[src/rtl/aap_loader_pkg.sv]
// Shared definitions for the instruction loader: FSM encoding, frame constants and field layout.
// The optional checksum trailer is enabled with the LOADER_CHECKSUM_EN macro.
package aap_loader_pkg;

  localparam logic [2:0] ST_IDLE    = 3'd0;
  localparam logic [2:0] ST_ADDR_HI = 3'd1;
  localparam logic [2:0] ST_ADDR_LO = 3'd2;
  localparam logic [2:0] ST_LEN     = 3'd3;
  localparam logic [2:0] ST_DATA    = 3'd4;
  localparam logic [2:0] ST_CSUM    = 3'd5;
  localparam logic [2:0] ST_DONE    = 3'd6;

  localparam logic [15:0] LOADER_MAGIC = 16'hAA50;

  // ADDR_LO carries address bits [15:0]; ADDR_HI supplies the bits above that.
  localparam int unsigned ADDR_LO_W = 16;
  localparam int unsigned LEN_W     = 16;

  function automatic logic [15:0] sum16(input logic [15:0] a, input logic [15:0] b);
    sum16 = a + b;
  endfunction

endpackage

[src/rtl/loader_checksum.sv]
// Modulo-2^16 running sum of frame words with synchronous clear and compare against a trailer.
module loader_checksum
  import aap_loader_pkg::*;
(
  input  logic        clock,
  input  logic        reset,
  input  logic        clear,
  input  logic        add,
  input  logic [15:0] word,
  input  logic [15:0] expected,
  output logic        match
);

  logic [15:0] sum_r;

  // Accumulator: cleared at frame start, adds each header/data word.
  always_ff @(posedge clock or negedge reset) begin
    if (!reset) begin
      sum_r <= 16'h0000;
    end else if (clear) begin
      sum_r <= 16'h0000;
    end else if (add) begin
      sum_r <= sum16(sum_r, word);
    end else begin
      sum_r <= sum_r;
    end
  end

  assign match = (sum_r == expected);

endmodule

[src/rtl/instruction_loader.sv]
// Streams framed instruction words into instruction memory while holding the core.
// Define LOADER_CHECKSUM_EN to require and verify a trailing checksum word.
module instruction_loader
  import aap_loader_pkg::*;
#(
  parameter int          ADDR_W = 20,
  parameter int          DATA_W = 16,
  parameter logic [15:0] MAGIC  = LOADER_MAGIC
) (
  input  logic              clock,
  input  logic              reset,
  input  logic [DATA_W-1:0] in_data,
  input  logic              in_valid,
  output logic              in_ready,
  output logic [ADDR_W-1:0] instruction_wr1,
  output logic [DATA_W-1:0] instruction_wr1_data,
  output logic              instruction_wr1_enable,
  output logic              core_hold,
  output logic              load_done,
  output logic              load_error
);

`ifdef LOADER_CHECKSUM_EN
  localparam logic [2:0] ST_AFTER_DATA = ST_CSUM;
`else
  localparam logic [2:0] ST_AFTER_DATA = ST_DONE;
`endif

  logic [2:0]               state_r;
  logic [2:0]               next_state_s;
  logic [ADDR_W-ADDR_LO_W-1:0] addr_hi_r;
  logic [ADDR_W-1:0]        addr_r;
  logic [LEN_W-1:0]         remain_r;
  logic [ADDR_W-1:0]        wr_addr_r;
  logic [DATA_W-1:0]        wr_data_r;
  logic                     wr_en_r;
  logic                     core_hold_r;
  logic                     load_done_r;
  logic                     load_error_r;
  logic                     xfer_s;

  assign in_ready = (state_r != ST_DONE);
  assign xfer_s   = in_valid && in_ready;

`ifdef LOADER_CHECKSUM_EN
  logic csum_clear_s;
  logic csum_add_s;
  logic csum_match_s;

  assign csum_clear_s = xfer_s && (state_r == ST_IDLE);
  assign csum_add_s   = xfer_s && ((state_r == ST_ADDR_HI) || (state_r == ST_ADDR_LO) ||
                                   (state_r == ST_LEN) || (state_r == ST_DATA));

  loader_checksum u_checksum (
    .clock    (clock),
    .reset    (reset),
    .clear    (csum_clear_s),
    .add      (csum_add_s),
    .word     (in_data[15:0]),
    .expected (in_data[15:0]),
    .match    (csum_match_s)
  );
`endif

  // Next-state logic: one state per transfer, DONE always returns to IDLE.
  always_comb begin
    next_state_s = state_r;
    case (state_r)
      ST_IDLE: begin
        if (xfer_s && (in_data[15:0] == MAGIC)) next_state_s = ST_ADDR_HI;
        else                                    next_state_s = ST_IDLE;
      end
      ST_ADDR_HI: begin
        if (xfer_s) next_state_s = ST_ADDR_LO;
        else        next_state_s = ST_ADDR_HI;
      end
      ST_ADDR_LO: begin
        if (xfer_s) next_state_s = ST_LEN;
        else        next_state_s = ST_ADDR_LO;
      end
      ST_LEN: begin
        if (xfer_s && (in_data[15:0] == 16'h0000)) next_state_s = ST_AFTER_DATA;
        else if (xfer_s)                           next_state_s = ST_DATA;
        else                                       next_state_s = ST_LEN;
      end
      ST_DATA: begin
        if (xfer_s && (remain_r == 16'd1)) next_state_s = ST_AFTER_DATA;
        else                               next_state_s = ST_DATA;
      end
`ifdef LOADER_CHECKSUM_EN
      ST_CSUM: begin
        if (xfer_s) next_state_s = ST_DONE;
        else        next_state_s = ST_CSUM;
      end
`endif
      ST_DONE: next_state_s = ST_IDLE;
      default: next_state_s = ST_IDLE;
    endcase
  end

  // Datapath and registered outputs.
  always_ff @(posedge clock or negedge reset) begin
    if (!reset) begin
      state_r      <= ST_IDLE;
      addr_hi_r    <= '0;
      addr_r       <= '0;
      remain_r     <= 16'h0000;
      wr_addr_r    <= '0;
      wr_data_r    <= '0;
      wr_en_r      <= 1'b0;
      core_hold_r  <= 1'b0;
      load_done_r  <= 1'b0;
      load_error_r <= 1'b0;
    end else begin
      state_r     <= next_state_s;
      wr_en_r     <= 1'b0;
      load_done_r <= (next_state_s == ST_DONE);
      if (next_state_s == ST_DONE) begin
        core_hold_r <= 1'b0;
      end else if (xfer_s && (state_r == ST_IDLE) && (in_data[15:0] == MAGIC)) begin
        core_hold_r <= 1'b1;
      end
      case (state_r)
        ST_IDLE: begin
          if (xfer_s && (in_data[15:0] == MAGIC)) load_error_r <= 1'b0;
        end
        ST_ADDR_HI: begin
          if (xfer_s) addr_hi_r <= in_data[ADDR_W-ADDR_LO_W-1:0];
        end
        ST_ADDR_LO: begin
          if (xfer_s) addr_r <= {addr_hi_r, in_data[ADDR_LO_W-1:0]};
        end
        ST_LEN: begin
          if (xfer_s) remain_r <= in_data[LEN_W-1:0];
        end
        ST_DATA: begin
          if (xfer_s) begin
            wr_en_r   <= 1'b1;
            wr_addr_r <= addr_r;
            wr_data_r <= in_data;
            addr_r    <= addr_r + {{(ADDR_W-1){1'b0}}, 1'b1};
            remain_r  <= remain_r - 16'd1;
            // A write at the top address followed by another word means the frame wraps.
            if ((&addr_r) && (remain_r != 16'd1)) load_error_r <= 1'b1;
          end
        end
`ifdef LOADER_CHECKSUM_EN
        ST_CSUM: begin
          if (xfer_s && !csum_match_s) load_error_r <= 1'b1;
        end
`endif
        default: begin
        end
      endcase
    end
  end

  assign instruction_wr1        = wr_addr_r;
  assign instruction_wr1_data   = wr_data_r;
  assign instruction_wr1_enable = wr_en_r;
  assign core_hold              = core_hold_r;
  assign load_done              = load_done_r;
  assign load_error             = load_error_r;

endmodule

[config.mk]
export PLATFORM = ihp-sg13g2
export DESIGN_NAME = instruction_loader
export DESIGN_NICKNAME = d
export VERILOG_FILES = /design/src/rtl/aap_loader_pkg.sv /design/src/rtl/loader_checksum.sv /design/src/rtl/instruction_loader.sv
export SDC_FILE = /design/constraint.sdc
export NUM_CORES = 1
export LEC_CHECK = 0
export ABC_AREA = 1
export BUFFER_PORTS_ARGS = -buffer_cell sg13g2_buf_2
export CAP_MARGIN = 20
export CORE_ASPECT_RATIO = 1.1
export CORE_UTILIZATION = 45
export CTS_CLUSTER_SIZE = 6
export DETAILED_ROUTE_END_ITERATION = 10
export GPL_TIMING_DRIVEN = 1
export PLACE_DENSITY = 0.75
export SYNTH_ARGS = -nofsm -noshare
export SYNTH_HDL_FRONTEND = slang
export SYNTH_SLANG_ARGS = --single-unit
export TNS_END_PERCENT = 50
[constraint.sdc]
create_clock -name clock -period 2.3 [get_ports clock]
set_input_delay 0.575 -clock clock [delete_from_list [all_inputs] [get_ports clock]]
set_output_delay 0.575 -clock clock [all_outputs]
set_load 0.02 [all_outputs]
==> results.tsv, run 1 <==
stage	metric	value	unit
outcome	status	finished with violations	
outcome	violations	fanout limit	
cts	clk_latency	0.33	ns
sta	slew_headroom	0.876	
floorplanning	die_w	155	um
cts	cts_setup_buffers	0	
final_layout	utilization	0.542	
floorplanning	row_count	34	
sta	report.final.slew_viol_count	0	
final_layout	drive_gt1_frac	0.150	
sta	tns	0	ns
final_layout	multi_input_area	2610	sq um
critical_path	start_kind	flip-flop	
grt	grt_pass1_wl	22.3	mm
floorplanning	die-area	26000	sq um
place	io_buffers	59	
grt	antenna_found_initial	0	
pwr	seq_power_share	0.621	
pwr	power_switching	0.742	mW
run	max_cap_viol_count	0	
pwr	power_frac_clock	0.253	
pwr	finalPower	3.65	mW
final_layout	regArea	4070	sq um
synthesis	synth.distinct_cells	23	
final_layout	final_nets	576	
critical_path	path_cells	nand2_2 > nor3_2 > nand4_1 > nor3_2 > nand4_1 > nor3_2 > nand3_1 > nor3_2 > nand3_1 > or2_1 > a21oi_2	
min_path	worst_hold_path_type	reg -> reg	
cts	cts_tree	done	
route	vias_per_cell	6.21	
critical_path	path_common_cell	nor3_2	
pwr	powerDensity	436	nW/um^2
place	dp_hpwl	11.2	mm
critical_path	cp-end-kind	flip-flop	
cts	cts_root_buf	buf_4	
critical_path	cp_top_family	simple AND/OR/NAND/NOR gates	
synthesis	netlist_area	7170	sq um
sta	finalSetupViolations	0	
synthesis	syn_inst	453	
sta	rsz0062_at_grt	false	
synthesis	synth_top_cell_by_area	dfrbpq_1	
route	routed_wl	14.1	mm
pwr	ir_worst_vdd	0.00826	V
sta	drv_fanout	1	
route	wl_per_cell	24.9	um
sta	tightestPinTransition	0.311	ns
critical_path	cp_data_required_time	2.51	ns
cts	cts_sinks	83	
sta	fin_skew	0.00575	ns
synthesis	syn_nets	472	
sta	fmax	495	MHz
sta	period_share	0.878	
floorplanning	die_h	167	um
final_layout	diodes	0	
route	drc	0	
cts	cts_resized	0	
sta	whs	0.289	ns
grt	grt_overflow_total	0	
critical_path	cp_slowest_stage_delay	0.26	ns
pwr	p_int	2.90	mW
final_layout	areaGrowthSynthToFinish	16.6	%
final_layout	layout_common_cells	83 x dfrbpq_1, 76 x inv_1, 64 x a21oi_1, 61 x nor2_1, 60 x buf_2	
synthesis	seq_area_frac_synth	0.567	
floorplanning	taps	0	
cts	cts_max_level	4	
cts	cts_inserted_buffers	17	
critical_path	crit_type	reg -> reg	
grt	grt_start_max_net_pins	17	
place	routabilityCongestion	0.504	
synthesis	synth_top_area_frac	0.567	
critical_path	path_max_fanout	5	
route	drtIter0Drc	322	
sta	final.min_clock_period	2.02	ns
synthesis	yosys_warnings	1	
floorplanning	core_area	15400	sq um
synthesis	synthTopCellsByArea	dfrbpq_1 57%, a21oi_1 8.1%, nor2_1 6.2%, o21ai_1 6.1%, inv_1 4.8%	
grt	track_usage	0.0759	
sta	finalHoldViolations	0	
grt	grt_pass1_vias	3578	
route	postRouteAntennaNets	0	
cts	clkSlewWorstSetupHoldPaths	0.04	ns
floorplanning	io_pins	60	
synthesis	synth-seq-cells	83	
critical_path	worstPathArrival	2.23	ns
pwr	p_leak	486	nW
pwr	sw_frac_of_total	0.203	
final_layout	nFillCells	857	
synthesis	syn_avg_cell_area	15.8	sq um
route	dr.pass1.iters	4	
final_layout	layout_commonest_cell	dfrbpq_1	
cts	cts.path.max_buffers	2	
critical_path	crit_buf_inv	0	
floorplanning	start_util	0.465	
critical_path	slowest_stage	nand4_1	
cts	postCtsHoldBufs	0	
route	vias	3527	
pwr	pwr-share-comb	0.126	
-- cells in the mapped netlist --
master    count
or2_1         1
o21ai_1      48
nand4_1       8
inv_2         2
nor3_2        4
a22oi_1      19
nand3_1      18
mux2_1        7
nor4_1        6
nand2_1      34
dfrbpq_1     83
a21o_1        4
a21oi_2       1
nand2b_1      2
a221oi_1      1
nor3_1        3
a21oi_1      64
inv_1        63
xnor2_1       2
nor2_1       61
nand2_2       1
buf_1        19
and2_1        2
-- final timing paths --
path                            slack, ns     endpoint  depth (start not counted)      start
worst max-delay path                 0.28   load_error                         11  addr_r[0]
worst min-delay path                 0.29    core_hold                          2  core_hold
worst max register to register       0.28   load_error                         11  addr_r[0]
worst min register to register       0.29    core_hold                          2  core_hold
max in group asynchronous            1.24    addr_r[8]                          4      reset
min in group asynchronous            0.46  remain_r[4]                          1      reset
-- metal layers --
metal   share of wire  up-vias  GRT usage  routed length (um)
Metal2           0.49     1570      0.194                6970
Metal1              -     1816          -                   -
Metal3           0.42      137      0.113                6000
Metal5         0.0031        -          0                  44
Metal4          0.078        4    0.00499                1110
-- registers in the layout, summed over array words and instances (netlist names) --
name                    count
load_error                  1
addr_hi_r                   4
instruction_wr1_data       16
instruction_wr1            20
addr_r                     20
instruction_wr1_enable      1
state_r                     3
core_hold                   1
load_done                   1
remain_r                   16
-- power by group through the flow --
stage / Clock, mW / Combinational (mW) / Sequential (mW)
final: 0.922 / 0.460 / 2.26
after global routing: 1.01 / 0.515 / 2.28
after CTS: 0.942 / 0.468 / 2.27
after detailed placement: 0 / 0.462 / 2.29
after global placement: 0 / 0.453 / 2.28
after floorplan: 0 / 0.199 / 2.34
-- through the flow --
stage / std cells / area [sq um] / setup slack [ns]
6_report: 568 / 8360 / 0.280
3_5_place_dp: 538 / 7900 / 0.323
2_1_floorplan: 453 / 7170 / 0.614
5_1_grt: 568 / 8360 / 0.114
3_3_place_gp: 538 / 7900 / 0.453
4_1_cts: 568 / 8360 / 0.315
-- worst min-delay path: stages (launching register included) --
cell and delay, ns:
dfrbpq_1 0.18, inv_1 0.03, a21oi_1 0.05
-- cell type report --
class,instances,area share
multi-input cells,286,0.312
inverters,65,0.0427
repair buffers,104,0.103
clock inverters,13,0.00846
flip-flops and latches,83,0.486
clock buffers,17,0.0469
-- kinds of logic after synthesis --
kind of cell	share of synthesized area
AOI/OAI and AO/OA	0.182
DFF	0.567
buffers and inverters	0.0691
muxes	0.0177
xor gates and xnor gates	0.00405
and+or+nand+nor	0.161
Note: power is estimated with default switching activity, not from simulation.
==> run 2: changes to the inputs <==
- CORE_UTILIZATION: 45 -> 55
- PLACE_DENSITY: 0.75 -> 0.87
==> run 2 against run 1 <==
The flow still finishes with violations (fanout limit). Largest cell class unchanged. Sequential power barely moved. Non-clock buffer count did not move. Critical endpoint unchanged. Highest routed layer is now Metal4. Hold slack improved by 0.0091 ns. Sequential share of layout area barely moved.
==> results.tsv, run 2 (synthesized netlist as in run 1, its figures left out) <==
stage	metric	value	unit
outcome	status	finished with violations	
outcome	violations	fanout limit	
sta	finalHoldViolations	0	
sta	drv_fanout	1	
route	wl_per_cell	25.3	um
pwr	p_leak	329	nW
final_layout	drive_gt1_frac	0.148	
critical_path	cp_top_family	simple AND/OR/NAND/NOR gates	
pwr	power_switching	0.756	mW
sta	fin_skew	0.00539	ns
critical_path	cp_data_required_time	2.52	ns
final_layout	areaGrowthSynthToFinish	16.5	%
route	vias_per_cell	6.38	
final_layout	layout_common_cells	83 x dfrbpq_1, 76 x inv_1, 64 x a21oi_1, 61 x nor2_1, 59 x buf_2	
critical_path	path_cells	nand2_2 > nor3_2 > nand4_1 > nor3_2 > nand4_1 > nor3_2 > nand3_1 > nor3_2 > nand3_1 > or2_1 > a21oi_2	
pwr	power_frac_clock	0.253	
place	io_buffers	59	
critical_path	slowest_stage	nand4_1	
sta	report.final.slew_viol_count	0	
critical_path	cp-end-kind	flip-flop	
pwr	seq_power_share	0.620	
sta	slew_headroom	0.856	
place	routabilityCongestion	0.494	
critical_path	path_common_cell	nor3_2	
cts	cts.path.max_buffers	2	
route	drc	0	
grt	grt_pass1_vias	3551	
floorplanning	row_count	31	
critical_path	start_kind	flip-flop	
critical_path	crit_buf_inv	0	
cts	clk_latency	0.34	ns
critical_path	cp_slowest_stage_delay	0.26	ns
cts	cts_inserted_buffers	17	
critical_path	path_max_fanout	5	
sta	tightestPinTransition	0.360	ns
route	drtIter0Drc	294	
floorplanning	core_area	12700	sq um
floorplanning	taps	0	
final_layout	nFillCells	585	
run	max_cap_viol_count	0	
grt	antenna_found_initial	0	
route	vias	3624	
pwr	p_int	2.90	mW
sta	finalSetupViolations	0	
critical_path	worstPathArrival	2.21	ns
pwr	pwr-share-comb	0.127	
cts	cts_sinks	83	
cts	cts_root_buf	buf_4	
grt	grt_overflow_total	0	
floorplanning	die_w	144	um
final_layout	final_nets	576	
cts	cts_resized	0	
critical_path	crit_type	reg -> reg	
pwr	ir_worst_vdd	0.00575	V
final_layout	layout_commonest_cell	dfrbpq_1	
sta	fmax	502	MHz
floorplanning	die_h	155	um
cts	clkSlewWorstSetupHoldPaths	0.04	ns
pwr	sw_frac_of_total	0.206	
cts	cts_tree	done	
sta	period_share	0.865	
grt	grt_start_max_net_pins	17	
final_layout	regArea	4070	sq um
final_layout	multi_input_area	2610	sq um
pwr	powerDensity	438	nW/um^2
cts	cts_max_level	4	
place	dp_hpwl	11.3	mm
cts	postCtsHoldBufs	0	
grt	track_usage	0.0907	
floorplanning	die-area	22300	sq um
cts	cts_setup_buffers	0	
pwr	finalPower	3.66	mW
min_path	worst_hold_path_type	reg -> reg	
sta	rsz0062_at_grt	false	
floorplanning	io_pins	60	
final_layout	diodes	0	
route	routed_wl	14.4	mm
route	dr.pass1.iters	4	
sta	final.min_clock_period	1.99	ns
sta	tns	0	ns
floorplanning	start_util	0.564	
route	postRouteAntennaNets	0	
grt	grt_pass1_wl	22.7	mm
run 2: cell types whose count changed in the layout (fill, tap and decap cells not counted):
cell / change
buf_1: +1
buf_2: -1
run 2: path summary, 6_finish.rpt:
check	from	end	slack (ns)	cells past startpoint
max reg2reg	addr_r[0]	load_error	0.31	11
max in group asynchronous	reset	load_done	1.26	3
min reg2reg	core_hold	core_hold	0.30	2
min	core_hold	core_hold	0.30	2
min in group asynchronous	reset	instruction_wr1[11]	0.46	1
max	addr_r[0]	load_error	0.31	11
run 2: worst register-to-register path, delay by kind of cell, from the launching register on:
family	cells	stage delay (ns)
compound gates	1	0.05
simple gates	10	1.61
flops	1	0.20
run 2: through the flow:
stage | std cells | cell area [sq um] | utilization | hold slack (ns) | setup WS [ns]
3_3_place_gp | 538 | 7900 | 0.621 | 0.279 | 0.455
4_1_cts | 568 | 8360 | 0.658 | 0.300 | 0.333
3_5_place_dp | 538 | 7900 | 0.621 | 0.280 | 0.348
6_report | 568 | 8360 | 0.658 | 0.298 | 0.310
2_1_floorplan | 453 | 7170 | - | 0.279 | 0.614
5_1_grt | 568 | 8360 | 0.658 | 0.322 | 0.0936
run 2: routing by layer:
layer | track usage | wire length, um | vias up
Metal2 | 0.229 | 7110 | 1644
Metal4 | 0.00528 | 1140 | 0
Metal3 | 0.137 | 6110 | 168
Metal5 | 0 | 0 | -
Metal1 | - | - | 1812
run 2: layout make-up:
| cell class | count | area share |
|---|---|---|
| Inverter | 65 | 0.0428 |
| Clock inverter | 13 | 0.00846 |
| Clock buffer | 17 | 0.0469 |
| Sequential cell | 83 | 0.486 |
| Timing Repair Buffer | 104 | 0.103 |
| Multi-Input combinational cell | 286 | 0.313 |
run 2: power by group through the flow:
stage | combinational (mW) | clock (mW) | sequential [mW]
2_1_floorplan | 0.199 | 0 | 2.34
3_3_place_gp | 0.448 | 0 | 2.28
5_1_grt | 0.512 | 0.998 | 2.29
3_5_place_dp | 0.463 | 0 | 2.29
4_1_cts | 0.467 | 0.936 | 2.27
6_report | 0.463 | 0.928 | 2.27
==> run 3: changes to the inputs <==
==> constraint.sdc (replaced) <==
create_clock -name clock -period 2.3 [get_ports clock]
set_input_delay 0.23 -clock clock [delete_from_list [all_inputs] [get_ports clock]]
set_output_delay 0.23 -clock clock [all_outputs]
set_load 0.02 [all_outputs]
==> run 3 against run 2 <==
The flow still finishes with violations (fanout limit). Utilization fell by 0.21 points. Hold slack got worse by 0.20 ns. Fmax fell by 6.5%. Flip-flop and latch count did not move. Clock skew rose by 0.0038 ns. Clock power fell by 0.6%. Wire length rose by 1.5%. Critical endpoint unchanged. Highest routed layer unchanged.
==> results.tsv, run 3 (synthesized netlist as in run 1, its figures left out) <==
stage	metric	value	unit
critical_path	path_common_cell	nor3_2	
cts	postCtsHoldBufs	0	
cts	cts_max_level	4	
floorplanning	core_area	12700	sq um
place	routabilityCongestion	0.487	
grt	grt_overflow_total	0	
sta	final.min_clock_period	2.13	ns
critical_path	cp_data_required_time	2.52	ns
final_layout	utilization	0.656	
sta	finalHoldViolations	0	
floorplanning	start_util	0.564	
sta	slew_headroom	0.866	
run	max_cap_viol_count	0	
cts	cts_sinks	83	
grt	track_usage	0.0928	
outcome	status	finished with violations	
critical_path	cp-end-kind	flip-flop	
cts	cts_tree	done	
route	drc	0	
critical_path	worstPathArrival	2.35	ns
critical_path	crit_type	reg -> reg	
place	io_buffers	59	
floorplanning	taps	0	
sta	drv_fanout	1	
cts	cts.path.max_buffers	2	
final_layout	layout_commonest_cell	dfrbpq_1	
critical_path	cp_top_family	simple AND/OR/NAND/NOR gates	
critical_path	path_max_fanout	5	
route	drtIter0Drc	375	
critical_path	worstReg2RegStart	addr_r[0]	
grt	antenna_found_initial	0	
route	postRouteAntennaNets	0	
critical_path	start_kind	flip-flop	
cts	cts_setup_buffers	0	
critical_path	cp_slowest_stage_delay	0.30	ns
cts	clk_latency	0.34	ns
pwr	p_leak	323	nW
critical_path	reg2reg_depth	11	
floorplanning	die-area	22300	sq um
grt	grt_pass1_wl	23.3	mm
route	vias	3666	
min_path	worst_hold_path_type	in -> async	
final_layout	areaGrowthSynthToFinish	16.2	%
critical_path	slowest_stage	nand4_1	
floorplanning	row_count	31	
route	wl_per_cell	25.8	um
sta	report.final.slew_viol_count	0	
critical_path	path_cells	nand2_2 > nor3_2 > nand4_1 > nor3_2 > nand4_1 > nor3_2 > nand3_1 > nor3_2 > nand3_1 > or2_1 > a21oi_2	
route	vias_per_cell	6.50	
final_layout	drive_gt1_frac	0.151	
place	dp_hpwl	11.6	mm
cts	cts_resized	0	
sta	period_share	0.926	
final_layout	diodes	0	
critical_path	r2r_slack	0.17	ns
sta	rsz0062_at_grt	false	
pwr	powerDensity	439	nW/um^2
grt	grt_start_max_net_pins	17	
route	routed_wl	14.6	mm
sta	tns	0	ns
cts	clkSlewWorstSetupHoldPaths	0.04	ns
route	dr.pass1.iters	4	
cts	cts_inserted_buffers	17	
outcome	violations	fanout limit	
final_layout	layout_common_cells	83 x dfrbpq_1, 76 x inv_1, 64 x a21oi_1, 61 x nor2_1, 60 x buf_2	
grt	grt_pass1_vias	3595	
critical_path	r2r_end	load_error	
final_layout	final_nets	572	
cts	cts_root_buf	buf_4	
floorplanning	die_w	144	um
critical_path	crit_buf_inv	0	
floorplanning	die_h	155	um
floorplanning	io_pins	60	
final_layout	nFillCells	625	
sta	fmax	470	MHz
sta	tightestPinTransition	0.337	ns
sta	finalSetupViolations	0	
pwr	ir_worst_vdd	0.00618	V
sta	fin_skew	0.00916	ns
run 3: changes by cell type in the layout (fill, tap and decap cells not counted), sizes merged:
cell,before,now
buf,121,117
run 3: per-stage QoR:
step                      instance area, sq um  total power [mW]  hold WS, ns  instances  setup slack, ns
after floorplan                           7170              2.54        0.279        453            0.614
after global placement                    7870              2.73        0.279        534            0.445
after detailed placement                  7870              2.75        0.289        534            0.274
after CTS                                 8330              3.68       0.0834        564            0.238
after global routing                      8330              3.80       0.0582        564          0.00199
final                                     8330              3.66       0.0958        564            0.171
run 3: area by class of cell:
cell class / count / area [sq um] / area share
clock inverters: 13 / 70.8 / 0.00849
flip-flops and latches: 83 / 4070 / 0.488
repair buffers: 100 / 835 / 0.100
multi-input cells: 286 / 2610 / 0.314
inverters: 65 / 357 / 0.0429
clock buffers: 17 / 392 / 0.0470
run 3: per-layer routing:
metal,wire length (um),track usage,share of wire
Metal5,0,0,0
Metal4,1060,0.00467,0.073
Metal3,6000,0.135,0.41
Metal2,7520,0.242,0.52
run 3: worst reg2reg max path, delay by kind of cell (launching register included):
kind,cells,stage delay [ns]
AO/OA/AOI/OAI,1,0.05
AND/OR/NAND/NOR,10,1.75
flip-flops,1,0.20
run 3: where the power goes:
part | total (mW) | switching, mW | internal, mW
logic | 0.465 | 0.293 | 0.172
clock network | 0.922 | 0.381 | 0.542
registers | 2.27 | 0.0805 | 2.19
run 3: how the worst max path moves through the flow:
| stage | start | end | cells past startpoint |
|---|---|---|---|
| final | addr_r[0] | load_error | 11 |
| after global routing | addr_r[0] | load_error | 11 |
| after CTS | addr_r[0] | load_error | 11 |
| after detailed placement | addr_r[0] | load_error | 11 |
| after global placement | addr_r[0] | load_error | 11 |
| after floorplan | addr_r[0] | load_error | 11 |
